<file path="config.mk">
export PLATFORM = ihp-sg13g2
export DESIGN_NAME = uart_rx
export DESIGN_NICKNAME = d
export VERILOG_FILES = /design/src/rtl/uart_rx.sv
export SDC_FILE = /design/constraint.sdc
export NUM_CORES = 1
export LEC_CHECK = 0
export BUFFER_PORTS_ARGS = -buffer_cell sg13g2_buf_2
export CORE_AREA = 22 22 97 137
export CTS_BUF_LIST = sg13g2_buf_4 sg13g2_buf_8
export DETAILED_ROUTE_END_ITERATION = 10
export DIE_AREA = 0 0 119 159
export PLACE_DENSITY_LB_ADDON = 0.3
export SLEW_MARGIN = 20
export SYNTH_ARGS = -nofsm -noshare
export SYNTH_HDL_FRONTEND = slang
export SYNTH_SLANG_ARGS = --single-unit
</file>
<file path="constraint.sdc">
create_clock -name CLK -period 2.1 [get_ports CLK]
set_input_delay 0.42 -clock CLK [delete_from_list [all_inputs] [get_ports CLK]]
set_output_delay 0.42 -clock CLK [all_outputs]
set_load 0.005 [all_outputs]
</file>
<file path="src/rtl/uart_rx.sv">
// -----------------------------------------------------------------------------
// uart_rx -- serial receive stage of the UART.
//
// Turns the asynchronous RX_DSER pin into parallel words for the AXI4-Lite
// wrapper. Framing: one start bit, DATA_BITS data bits LSB first, optional
// even-parity bit, one stop bit. Each bit is sampled at its middle using a
// clock-cycle counter. Frames with a bad stop bit (or bad parity) are flagged
// and never delivered as data.
//
// Optional feature: define UART_RX_PARITY_EN to expect an even-parity bit
// between the last data bit and the stop bit. Without it RX_PERR stays 0.
//
// Parameters:
//   CLOCK_FREQUENCY  CLK frequency in Hz
//   BAUD_RATE        line rate in bit/s (CLOCK_FREQUENCY/BAUD_RATE >= 4)
//   DATA_BITS        data bits per frame, 5..9
//
// Ports:
//   CLK      in   system clock, single domain
//   NRST     in   synchronous active-low reset
//   RX_DSER  in   asynchronous serial input, idle high
//   RX_DO    out  last correctly framed word, stable between RX_DRDY pulses
//   RX_DRDY  out  one-cycle pulse: RX_DO updated this cycle
//   RX_FERR  out  one-cycle pulse: stop bit sampled low, frame dropped
//   RX_PERR  out  one-cycle pulse: parity mismatch, frame dropped
// -----------------------------------------------------------------------------
module uart_rx #(
  parameter int CLOCK_FREQUENCY = 100_000_000,
  parameter int BAUD_RATE       = 115_200,
  parameter int DATA_BITS       = 8
) (
  input  logic                 CLK,
  input  logic                 NRST,
  input  logic                 RX_DSER,
  output logic [DATA_BITS-1:0] RX_DO,
  output logic                 RX_DRDY,
  output logic                 RX_FERR,
  output logic                 RX_PERR
);

  localparam int CLKS_PER_BIT = CLOCK_FREQUENCY / BAUD_RATE;
  localparam int HALF         = CLKS_PER_BIT / 2;
  localparam int CNT_W        = $clog2(CLKS_PER_BIT);
  localparam int IDX_W        = $clog2(DATA_BITS);

  if (CLKS_PER_BIT < 4) begin : g_bad_ratio
    $error("uart_rx: CLOCK_FREQUENCY/BAUD_RATE must be at least 4");
  end
  if (DATA_BITS < 5 || DATA_BITS > 9) begin : g_bad_width
    $error("uart_rx: DATA_BITS must be in 5..9");
  end

  typedef enum logic [2:0] {
    S_IDLE,
    S_START,
    S_DATA,
`ifdef UART_RX_PARITY_EN
    S_PARITY,
`endif
    S_STOP,
    S_BREAK
  } state_t;

  state_t               state, state_nxt;
  logic                 rx_meta, rx_s;
  logic [CNT_W-1:0]     cnt;
  logic [IDX_W-1:0]     bit_idx;
  logic [DATA_BITS-1:0] shift_q;
  logic                 parity_err;
  logic                 tick;
  logic                 drdy_nxt, ferr_nxt, perr_nxt;

  // Two-flop synchronizer; idles high so reset never looks like a start bit.
  always_ff @(posedge CLK) begin
    if (!NRST) begin
      rx_meta <= 1'b1;
      rx_s    <= 1'b1;
    end else begin
      // NOTE: clocked state uses non-blocking assignments so every flop
      // samples the pre-edge value of its neighbours, whatever the order.
      rx_meta <= RX_DSER;
      rx_s    <= rx_meta;
    end
  end

  // START waits half a bit to land mid start bit; later bits are a full
  // bit apart, which keeps every sample centred.
  assign tick = (state == S_START) ? (cnt == CNT_W'(HALF - 1))
                                   : (cnt == CNT_W'(CLKS_PER_BIT - 1));

  // State register.
  always_ff @(posedge CLK) begin
    if (!NRST) state <= S_IDLE;
    else       state <= state_nxt;
  end

  // Next-state logic.
  always_comb begin
    // NOTE: default first, so no path through the case leaves state_nxt
    // unassigned and a latch cannot be inferred.
    state_nxt = state;
    unique case (state)
      S_IDLE:  if (!rx_s) state_nxt = S_START;
      S_START: if (tick)  state_nxt = rx_s ? S_IDLE : S_DATA;
      S_DATA:
        if (tick && bit_idx == IDX_W'(DATA_BITS - 1)) begin
`ifdef UART_RX_PARITY_EN
          state_nxt = S_PARITY;
`else
          state_nxt = S_STOP;
`endif
        end
`ifdef UART_RX_PARITY_EN
      S_PARITY: if (tick) state_nxt = S_STOP;
`endif
      // Entering IDLE on the stop sample lets a back-to-back start edge be
      // seen with no dead cycle.
      S_STOP:  if (tick) state_nxt = rx_s ? S_IDLE : S_BREAK;
      // A line held low after a framing error must not start a new frame.
      S_BREAK: if (rx_s)  state_nxt = S_IDLE;
      default: state_nxt = S_IDLE;
    endcase
  end

  // Output decode: status pulses are decided on the stop-bit sample and
  // registered, so they are one cycle wide and mutually exclusive.
  always_comb begin
    drdy_nxt = 1'b0;
    ferr_nxt = 1'b0;
    perr_nxt = 1'b0;
    if (state == S_STOP && tick) begin
      if (!rx_s)          ferr_nxt = 1'b1;  // stop error wins over parity
      else if (parity_err) perr_nxt = 1'b1;
      else                 drdy_nxt = 1'b1;
    end
  end

  // Bit timing, shift register and registered outputs.
  always_ff @(posedge CLK) begin
    if (!NRST) begin
      cnt     <= '0;
      bit_idx <= '0;
      shift_q <= '0;
      RX_DO   <= '0;
      RX_DRDY <= 1'b0;
      RX_FERR <= 1'b0;
      RX_PERR <= 1'b0;
    end else begin
      if (state == S_IDLE || state == S_BREAK || tick) cnt <= '0;
      else                                             cnt <= cnt + CNT_W'(1);

      if (state != S_DATA)  bit_idx <= '0;
      else if (tick)        bit_idx <= bit_idx + IDX_W'(1);

      if (state == S_DATA && tick) shift_q <= {rx_s, shift_q[DATA_BITS-1:1]};

      if (drdy_nxt) RX_DO <= shift_q;
      RX_DRDY <= drdy_nxt;
      RX_FERR <= ferr_nxt;
      RX_PERR <= perr_nxt;
    end
  end

`ifdef UART_RX_PARITY_EN
  // Even parity: XOR of the data bits and the parity bit must be 0.
  always_ff @(posedge CLK) begin
    if (!NRST)                         parity_err <= 1'b0;
    else if (state == S_PARITY && tick) parity_err <= ^{shift_q, rx_s};
    else if (state == S_IDLE)          parity_err <= 1'b0;
  end
`else
  assign parity_err = 1'b0;
`endif

endmodule
</file>
**Yosys cells after proc, flatten, opt, wreduce, memory -nomap -nowiden**

Index checks and enable logic that the tools add are counted.

- Flip-flop bits (word level): 36
- Input port bits: 3
- Output and inout bits: 11
- Word-level logic and storage cells: 47

- Add/sub/neg operators: 2
- Equality and inequality tests: 13
- Multiplexer cells: 12
- Bitwise gates (word level): 1
- Reductions and logical operators: 10

Operators by type and width:

| cell | number |
|---|---|
| $mux W3 | 6 |
| $pmux W3 S5 | 1 |
| $add A10 B1 Y10 const B | 1 |
| $eq A10 B10 Y1 const B | 1 |
| $eq A10 B9 Y1 const B | 1 |
| $ne A2 B2 Y1 const B | 5 |
| $eq A3 B2 Y1 const B | 2 |
| $eq A3 B3 Y1 const B | 2 |
| $reduce_and A5 Y1 | 1 |
| $mux W1 | 4 |
| $reduce_or A2 Y1 | 2 |
| $add A3 B1 Y3 const B | 1 |
| $eq A3 B1 Y1 const B | 1 |
| $logic_and A1 B1 Y1 | 3 |
| $logic_not A3 Y1 | 1 |
| $ne A3 B2 Y1 const B | 1 |
| $logic_or A1 B1 Y1 | 2 |
| $mux W2 | 1 |
| $reduce_and A2 Y1 | 1 |
| $not A1 Y1 | 1 |

**Longest topological paths before layout**

Gate-level depths: netlist (run 1).

- Word-level depth: 5
- Gate-level depth with buffers: 7
- Mapped depth without buffers: 5

**Worst setup path before layout (run 1)**

Ideal clock, no wire load.

- Kind: flip-flop to flip-flop
- Start: register cnt[5]
- End: register shift_q[5]
- Setup time: 0.130 ns
- Data arrival time: 1.013 ns
- Required time: 1.970 ns
- Path slack: 0.956 ns
- Stages on the path, launching flop included: 7
- Path buffers: 1
- Period minus slack after synthesis: 1.144 ns
- Path through: dfrbpq_1 -> nand2_2 -> or4_1 -> nor4_2 -> buf_8 -> nand2b_1 -> a21oi_2

- Cells in the longest elaborated chain, start to end: 3
- Elaborated cells between the ends (all ways): 4
- Classes of those cells: 2 x eq/ne; 1 x mux; 1 x reduce/logical

Ends and longest elaborated chain:

| what | RTL line | RTL |
|---|---|---|
| start, declared | 66 | `logic [CNT_W-1:0] cnt;` |
| start signal, assigned | 150 | `else cnt <= cnt + CNT_W'(1);` |
| $eq A10 B10 Y1 or $eq A10 B9 Y1 (tied branches) | 89, 88 |  |
| $mux W1 * | 88 | `assign tick = (state == S_START) ? (cnt == CNT_W'(HALF - 1))` |
| $logic_and A1 B1 Y1 * | 155 | `if (state == S_DATA && tick) shift_q <= {rx_s, shift_q[DATA_BITS-1:1]};` |
| end signal, assigned | 155 |  |
| end, declared | 68 | `logic [DATA_BITS-1:0] shift_q;` |

Mark *: on every way between the ends. The rest lies on a longest branch, timed or not.
A chain may end at the register's enable or synchronous reset.

**Worst setup path in the final report (run 1)**

- Start: register cnt[0]
- End: register shift_q[0]

The elaborated chain is that of the path after synthesis.

==> results of run 1 <==
==> synthesized netlist by cell type, drive strengths merged <==
master and instances:
and2 2, tiehi 1, nand3 10, nor3 8
nand2 24, nand4 3, nand2b 15, a21o 1
a21oi 15, o21ai 11, or3 2, or4 2
nand3b 1, mux2 4, buf 8, tielo 1
xor2 3, and3 1, nor2 18, inv 8
nor4 4, xnor2 7, dfrbpq 36
==> power by group <==
group | total (uW) | internal, uW | switching, uW
logic | 23.3 | 5.24 | 18.1
clock network | 313 | 162 | 150
registers | 929 | 926 | 3.05
total | 1270 | 1090 | 171
==> placed cells by master, fill, tap and decap left out, types with 9 or more instances in the layout <==
| master | Yosys | final |
|---|---|---|
| buf_2 | 2 | 12 |
| buf_4 | 0 | 9 |
| dfrbpq_1 | 36 | 36 |
| inv_1 | 8 | 12 |
| nand2_1 | 15 | 15 |
| nand2_2 | 9 | 9 |
| nand2b_1 | 15 | 15 |
| nand3_1 | 10 | 10 |
| nor2_1 | 18 | 18 |
| o21ai_1 | 11 | 11 |
| tiehi | 1 | 36 |
==> flip-flops by register name, indices dropped and copies added (netlist names) <==
| signal | flops |
|---|---|
| RX_DO | 8 |
| RX_DRDY | 1 |
| RX_FERR | 1 |
| bit_idx | 3 |
| cnt | 10 |
| rx_meta | 1 |
| rx_s | 1 |
| shift_q | 8 |
| state | 3 |
==> cell families (layout without fill, tap and decap cells) <==
kind of cell    after synthesis  after routing  synth area share
compound gates               27             27            0.0888
buf+inv                      16             41            0.0376
other cells                   2             37           0.00449
flops                        36             36             0.546
simple gates                 90             90             0.255
xor+xnor                     10             10            0.0449
mux                           4              4            0.0230
==> worst reg2reg max path: cells and delay by family (launching register included) <==
family	cells	stage delay, ns
AOI/OAI and AO/OA	1	0.05
buffers and inverters	1	0.23
and+or+nand+nor	3	0.81
DFF	1	0.26
==> layout make-up <==
class | count | area, um2
Timing Repair Buffer | 20 | 167
Sequential cell | 36 | 1760
Clock inverter | 4 | 21.8
Tie cell | 37 | 269
Multi-Input combinational cell | 131 | 1330
Inverter | 8 | 43.5
Clock buffer | 9 | 131
Fill cell | 526 | 4770
==> path summary, 6_finish.rpt <==
path,start,depth (start not counted),to,slack (ns)
max reg2reg,cnt[0],5,shift_q[0],0.61
max,cnt[0],5,shift_q[0],0.61
min,rx_meta,1,rx_s,0.27
min reg2reg,rx_meta,1,rx_s,0.27
==> through the flow <==
| step | total power, uW | hold WS [ns] | std cells |
|---|---|---|---|
| 2_1_floorplan | 956 | 0.253 | 220 |
| 4_1_cts | 1280 | 0.280 | 245 |
| 3_5_place_dp | 962 | 0.269 | 232 |
| 3_3_place_gp | 962 | 0.268 | 232 |
| 5_1_grt | 1310 | 0.286 | 245 |
| 6_report | 1270 | 0.271 | 245 |
==> routing by layer <==
metal / share of wire / global-route usage / wire length [um] / vias to the layer above
Metal5: 0 / 0 / 0 / -
Metal4: 0.0032 / 0 / 14 / 0
Metal3: 0.42 / 0.0525 / 1810 / 4
Metal2: 0.58 / 0.0903 / 2530 / 537
Metal1: - / - / - / 732
==> out/qor.yml, run 1 <==
setup_path:
  end_kind: "flop"
  path_buf_inv: 1
  arrival_ns: 1.58
  critPathMaxStageDelay_ns: 0.37
  worstPathRequired_ns: 2.20
  crit_chain: "nand4_1 > nor4_2 > buf_1 > nand2b_1 > a21oi_2"
  crit_path_start_kind: "flop"
  crit_slowest_cell: "nand4_1"
  crit_family: "simple AND/OR/NAND/NOR gates"
  worst-setup-path-type: "reg -> reg"
  crit_fanout: 8
timing:
  rsz0062_at_grt: "no"
  setup_ws_ns: 0.613
  tns_ns: 0
  setup_violations: 0
  drv_fanout: 0
  drv_slew: 0
  min_period_ns: 1.49
  hold_viol: 0
  fin_crit_sh: 0.708
  fmax_ghz: 0.673
  tightest_slew_ns: 0.390
  relSlewSlack: 0.845
  skew_ns: 0.00511
synthesis:
  avgSynthCellArea_um2: 17.5
  yosysTopAreaCell: "dfrbpq_1"
  netlist_instances: 185
  syn_area_um2: 3230
  seq_area_frac_synth: 0.546
  synth.distinct_cells: 30
  ys_ff_latch: 36
  synth_area_leaders: "dfrbpq_1, nand2b_1, nor2_1"
  synth_top_area_frac: 0.546
  ys.warnings.count: 1
clocking:
  postCtsSetupBuffers: 0
  clkTransAtPathRegs_ns: 0.04
  cts_buffer_depth: 2
  clkLatencyLatePin_ns: 0.22
  numCtsBuffers: 9
  cts_tree: "done"
  h-tree-depth: 3
  cts.sinks: 36
  cts_hold_buf: 0
  ctsResizeCount: 0
  cts_root_buf: "buf_4"
power:
  leakage_uw: 0.309
  p_per_area_nw_per_um2: 340
  peakVddDrop_mv: 1.87
placed_design:
  dp.final_hpwl_mm: 3.32
  dp_slack_ns: 0.612
  io_buffers: 12
  gp_congestion: 0.461
  dpl-instance-area_um2: 3570
floorplanning:
  coreArea_um2: 8490
  taps: 0
  die_w_um: 119
  die_y_um: 159
  dieArea_um2: 18900
  io_pins: 14
  initial_core_util: 0.380
  row_count: 30
global_routing:
  grt_use_total: 0.0346
  antenna_found_initial: 0
  grt_pass1_vias: 1298
  grt_pass1_wl_mm: 7.24
  grt_max_degree: 9
  grt_overflow: 0
outcome:
  status: "completed"
cells_and_area:
  final_area_um2: 3720
  final_layout_size_suffix_gt1_frac: 0.163
  fin_nets: 246
  diodes: 0
  fin_util: 0.439
  syn_to_final_growth_pct: 15.3
route:
  viasPerCell: 5.20
  wl_per_cell_um: 17.8
  vias: 1273
  drt_iter0_drc: 52
  drc_errors: 0
  drt-pass1-iter-count: 4
  ant_nets: 0
  drt_wl_total_mm: 4.35
worst_hold_path:
  hp-class: "reg -> reg"
job:
  drv_cap: 0
(Power assumes the default switching activity.)
==> run 2, diff against run 1 <==
clock period = 1.2 ns   (was 2.1 ns; I/O delays follow)
==> out/qor.yml, run 2 (same netlist as run 1, synthesis figures left out) <==
outcome:
  status: "completed"
global_routing:
  grt_use_total: 0.0369
  grt_overflow: 0
  grt_pass1_vias: 1309
  grt_pass1_wl_mm: 7.60
  metal4_usage: 0
  grt.busiest_layer: "Metal2"
  grt_max_degree: 9
  antenna_found_initial: 0
  metal2_usage: 0.103
  grtUsagemetal3: 0.0504
placed_design:
  gp_congestion: 0.461
  io_buffers: 12
  dp_cells: 246
  dp_slack_ns: -0.0199
  dp.final_hpwl_mm: 3.57
clocking:
  cts.sinks: 36
  numCtsBuffers: 9
  cts_hold_buf: 0
  cts_root_buf: "buf_4"
  clkLatencyLatePin_ns: 0.22
  h-tree-depth: 3
  cts_buffer_depth: 2
  cts_tree: "done"
  clkTransAtPathRegs_ns: 0.04
timing:
  tightest_slew_ns: 0.228
  setup_ws_ns: 0.0349
  setup_violations: 0
  tns_ns: 0
  fin_crit_sh: 0.971
  drv_slew: 0
  skew_ns: 0.00476
  min_period_ns: 1.17
  drv_fanout: 0
  fmax_ghz: 0.858
  hold_viol: 0
  relSlewSlack: 0.909
setup_path:
  worstPathRequired_ns: 1.30
  worst-setup-path-type: "reg -> reg"
  crit_path_start_kind: "flop"
  end_kind: "flop"
  crit_fanout: 4
  arrival_ns: 1.27
power:
  p_per_area_nw_per_um2: 553
  peakVddDrop_mv: 3.42
  leakage_uw: 0.292
cells_and_area:
  syn_to_final_growth_pct: 24.9
  fin_nets: 269
  largestRegisters: "cnt x10, RX_DO x8, shift_q x8"
  largest_reg_flops: 10
  fin_util: 0.475
  finalNonFillerCells: 268
  layout_commonest_cell: "tiehi"
  diodes: 0
  final_cell_mix: "tiehi, dfrbpq_1, buf_1"
  regMostFlops: "cnt"
  final_layout_size_suffix_gt1_frac: 0.254
route:
  viasPerCell: 4.90
  drt-pass1-iter-count: 4
  wl_per_cell_um: 18.0
  dr_wl_metal4_um: 72
  drc_errors: 0
  drt_iter0_drc: 51
  wl_metal3_mm: 1.72
  metal2_length_mm: 3.03
  drt_wl_total_mm: 4.83
  ant_nets: 0
  vias: 1313
floorplanning:
  initial_core_util: 0.380
  row_count: 30
  io_pins: 14
  die_w_um: 119
  dieArea_um2: 18900
  taps: 0
  die_y_um: 159
  coreArea_um2: 8490
worst_hold_path:
  hp-class: "in -> reg"
job:
  drv_cap: 0
## run 2: per-layer routing
layer   vias to the layer above  part of all wire
Metal5                        -                 0
Metal4                        0             0.015
Metal3                       11              0.36
Metal2                      526              0.63
Metal1                      776                 -
## run 2: what timing repair did
action,4_1_cts,5_1_grt
endpoints found under the setup margin,7,26
resized for setup,3,20
setup buffers,0,9
endpoints found under the hold margin,0,0
pin swaps,0,7
## run 2: final timing paths
kind	endpoint	depth (start not counted)	slack, ns	from
setup / recovery	bit_idx[2]	8	0.03	cnt[5]
hold / removal	rx_meta	2	0.18	RX_DSER
setup reg to reg	bit_idx[2]	8	0.03	cnt[5]
hold reg to reg	rx_s	1	0.28	rx_meta
## run 2: critical path, stage by stage, from the launching register on
cell and delay, ns:
dfrbpq_2 0.20, buf_8 0.07, nand2b_1 0.08, buf_1 0.08
nor4_1 0.12, nand3b_1 0.13, buf_4 0.11, a21oi_1 0.09
mux2_1 0.17
## run 2: per-stage QoR
stage | area, um2 | hold WS [ns] | power, uW
after detailed placement | 3720 | 0.267 | 1690
after floorplan | 3480 | 0.253 | 1670
final | 4040 | 0.184 | 2230
after CTS | 3890 | 0.174 | 2250
after global placement | 3720 | 0.258 | 1690
after global routing | 4040 | 0.174 | 2300
## run 2: final cells by class
class | instances | area, um2
Clock buffer | 9 | 131
Clock inverter | 4 | 21.8
Fill cell | 515 | 4460
Inverter | 8 | 47.2
Multi-Input combinational cell | 131 | 1380
Sequential cell | 36 | 1780
Tie cell | 37 | 269
Timing Repair Buffer | 43 | 405
## run 2: report_power, final
group          switching [uW]  internal (uW)
clock network             276            284
registers                2.73           1620
logic                    35.2           11.5
==> run 3, diff against run 2 <==
PLACE_DENSITY = 0.62   (was default)
PLACE_DENSITY_LB_ADDON = default   (was 0.3)
RECOVER_POWER = 50   (was default)
SLEW_MARGIN = 30   (was 20)
==> out/qor.yml, run 3 (same netlist as run 1, synthesis figures left out) <==
worst_hold_path:
  hp-class: "in -> reg"
  whs_endpoint: "rx_meta"
  min_path_cells: 2
  hp-start: "RX_DSER"
cells_and_area:
  layout_commonest_cell: "tiehi"
  finalNonFillerCells: 270
  largest_reg_flops: 10
  regMostFlops: "cnt"
  diodes: 0
  fill_cells: 530
  final_layout_size_suffix_gt1_frac: 0.178
  final_cell_mix: "tiehi, buf_1, dfrbpq_1"
  fin_nets: 271
  syn_to_final_growth_pct: 22.6
  largestRegisters: "cnt x10, RX_DO x8, shift_q x8"
floorplanning:
  die_w_um: 119
  taps: 0
  coreArea_um2: 8490
  io_pins: 14
  dieArea_um2: 18900
  row_count: 30
  die_y_um: 159
  initial_core_util: 0.380
timing:
  setup_ws_ns: 0.0404
  tightest_slew_ns: 0.241
  hold_viol: 0
  min_period_ns: 1.16
  skew_ns: 0.0117
  timing.hold.ws_ns: 0.168
  fmax_ghz: 0.862
  fin_crit_sh: 0.966
  rsz0062_at_grt: "yes"
  drv_fanout: 0
  relSlewSlack: 0.904
  setup_violations: 0
  drv_slew: 0
setup_path:
  arrival_ns: 1.27
  crit_path_start_kind: "flop"
  worstPathRequired_ns: 1.31
  reg2reg_from: "cnt[9]"
  worst_r2r_endpoint: "cnt[2]"
  r2r_slack_ns: 0.04
  crit_fanout: 4
  ff2ff_path_depth: 6
  end_kind: "flop"
  worst-setup-path-type: "reg -> reg"
power:
  peakVddDrop_mv: 5.27
  p_per_area_nw_per_um2: 565
  total_power_uw: 2240
  leakage_uw: 0.292
job:
  drv_cap: 0
clocking:
  cts.sinks: 36
  clkTransAtPathRegs_ns: 0.05
  h-tree-depth: 3
  cts_buffer_depth: 2
  clkLatencyLatePin_ns: 0.23
  cts_root_buf: "buf_4"
  cts_tree: "done"
  numCtsBuffers: 9
placed_design:
  gp_congestion: 0.453
  io_buffers: 12
  dp_cells: 248
  dp_slack_ns: -0.00114
  dp.final_hpwl_mm: 3.48
outcome:
  status: "completed"
global_routing:
  antenna_found_initial: 0
  grt_overflow: 0
  grt_pass1_wl_mm: 7.68
  grt_pass1_vias: 1316
  grt_max_degree: 9
  grt_use_total: 0.0383
route:
  wl_per_cell_um: 17.5
  drt-pass1-iter-count: 4
  viasPerCell: 4.98
  drt_iter0_drc: 38
  vias: 1345
  drc_errors: 0
  ant_nets: 0
  drt_wl_total_mm: 4.73
==> run 3: cell count changes in the layout (fill, tap and decap cells not counted), sizes merged <==
cell | before | now
buf | 52 | 54
==> run 3: layer usage <==
layer | global-route usage | wire length [um] | vias to the layer above | share of wire
Metal4 | 0 | 34 | 0 | 0.0072
Metal1 | - | - | 778 | -
Metal3 | 0.0517 | 1780 | 5 | 0.38
Metal2 | 0.108 | 2920 | 562 | 0.62
Metal5 | 0 | 0 | - | 0
==> run 3: repair_timing <==
item                                    CTS  global route
gates resized for setup                   0            14
setup buffers                             2             7
hold buffers                              0             0
pin swaps                                 1             6
endpoints found under the setup margin    7            21
==> run 3: final cells by class <==
type | instances | area, um2 | share of cell area
tie cells | 37 | 269 | 0.0678
repair buffers | 45 | 356 | 0.0898
multi-input cells | 131 | 1370 | 0.345
inverters | 8 | 43.5 | 0.0110
clock inverters | 4 | 21.8 | 0.00550
flip-flops and latches | 36 | 1770 | 0.448
clock buffers | 9 | 131 | 0.0330
==> run 3: report_power, final <==
part / switching [uW] / internal (uW)
Clock: 283 / 284
Sequential: 2.85 / 1620
Combinational: 34.9 / 11.7
==> run 3: worst max-delay path: stages (launching register included) <==
cell,delay [ns]
dfrbpq_2,0.21
nand2_2,0.05
or4_1,0.24
mux2_2,0.16
o21ai_1,0.18
buf_2,0.15
nor2_1,0.04
==> run 3: worst max path at each step <==
stage,startpoint,depth (start not counted),slack [ns],endpoint
after global placement,cnt[6],6,0.02,cnt[3]
after floorplan,cnt[5],6,0.06,shift_q[5]
final,cnt[9],6,0.04,cnt[2]
after global routing,cnt[9],6,-0.02,shift_q[2]
after detailed placement,cnt[6],6,-0.001,cnt[2]
after CTS,cnt[6],6,0.003,cnt[2]
==> run 3: stage by stage <==
step           setup TNS, ns  cell area, um2   util
2_1_floorplan              0            3480      -
3_3_place_gp               0            3720  0.438
3_5_place_dp        -0.00114            3720  0.438
4_1_cts                    0            3890  0.458
5_1_grt              -0.0532            3960  0.466
6_report                   0            3960  0.466
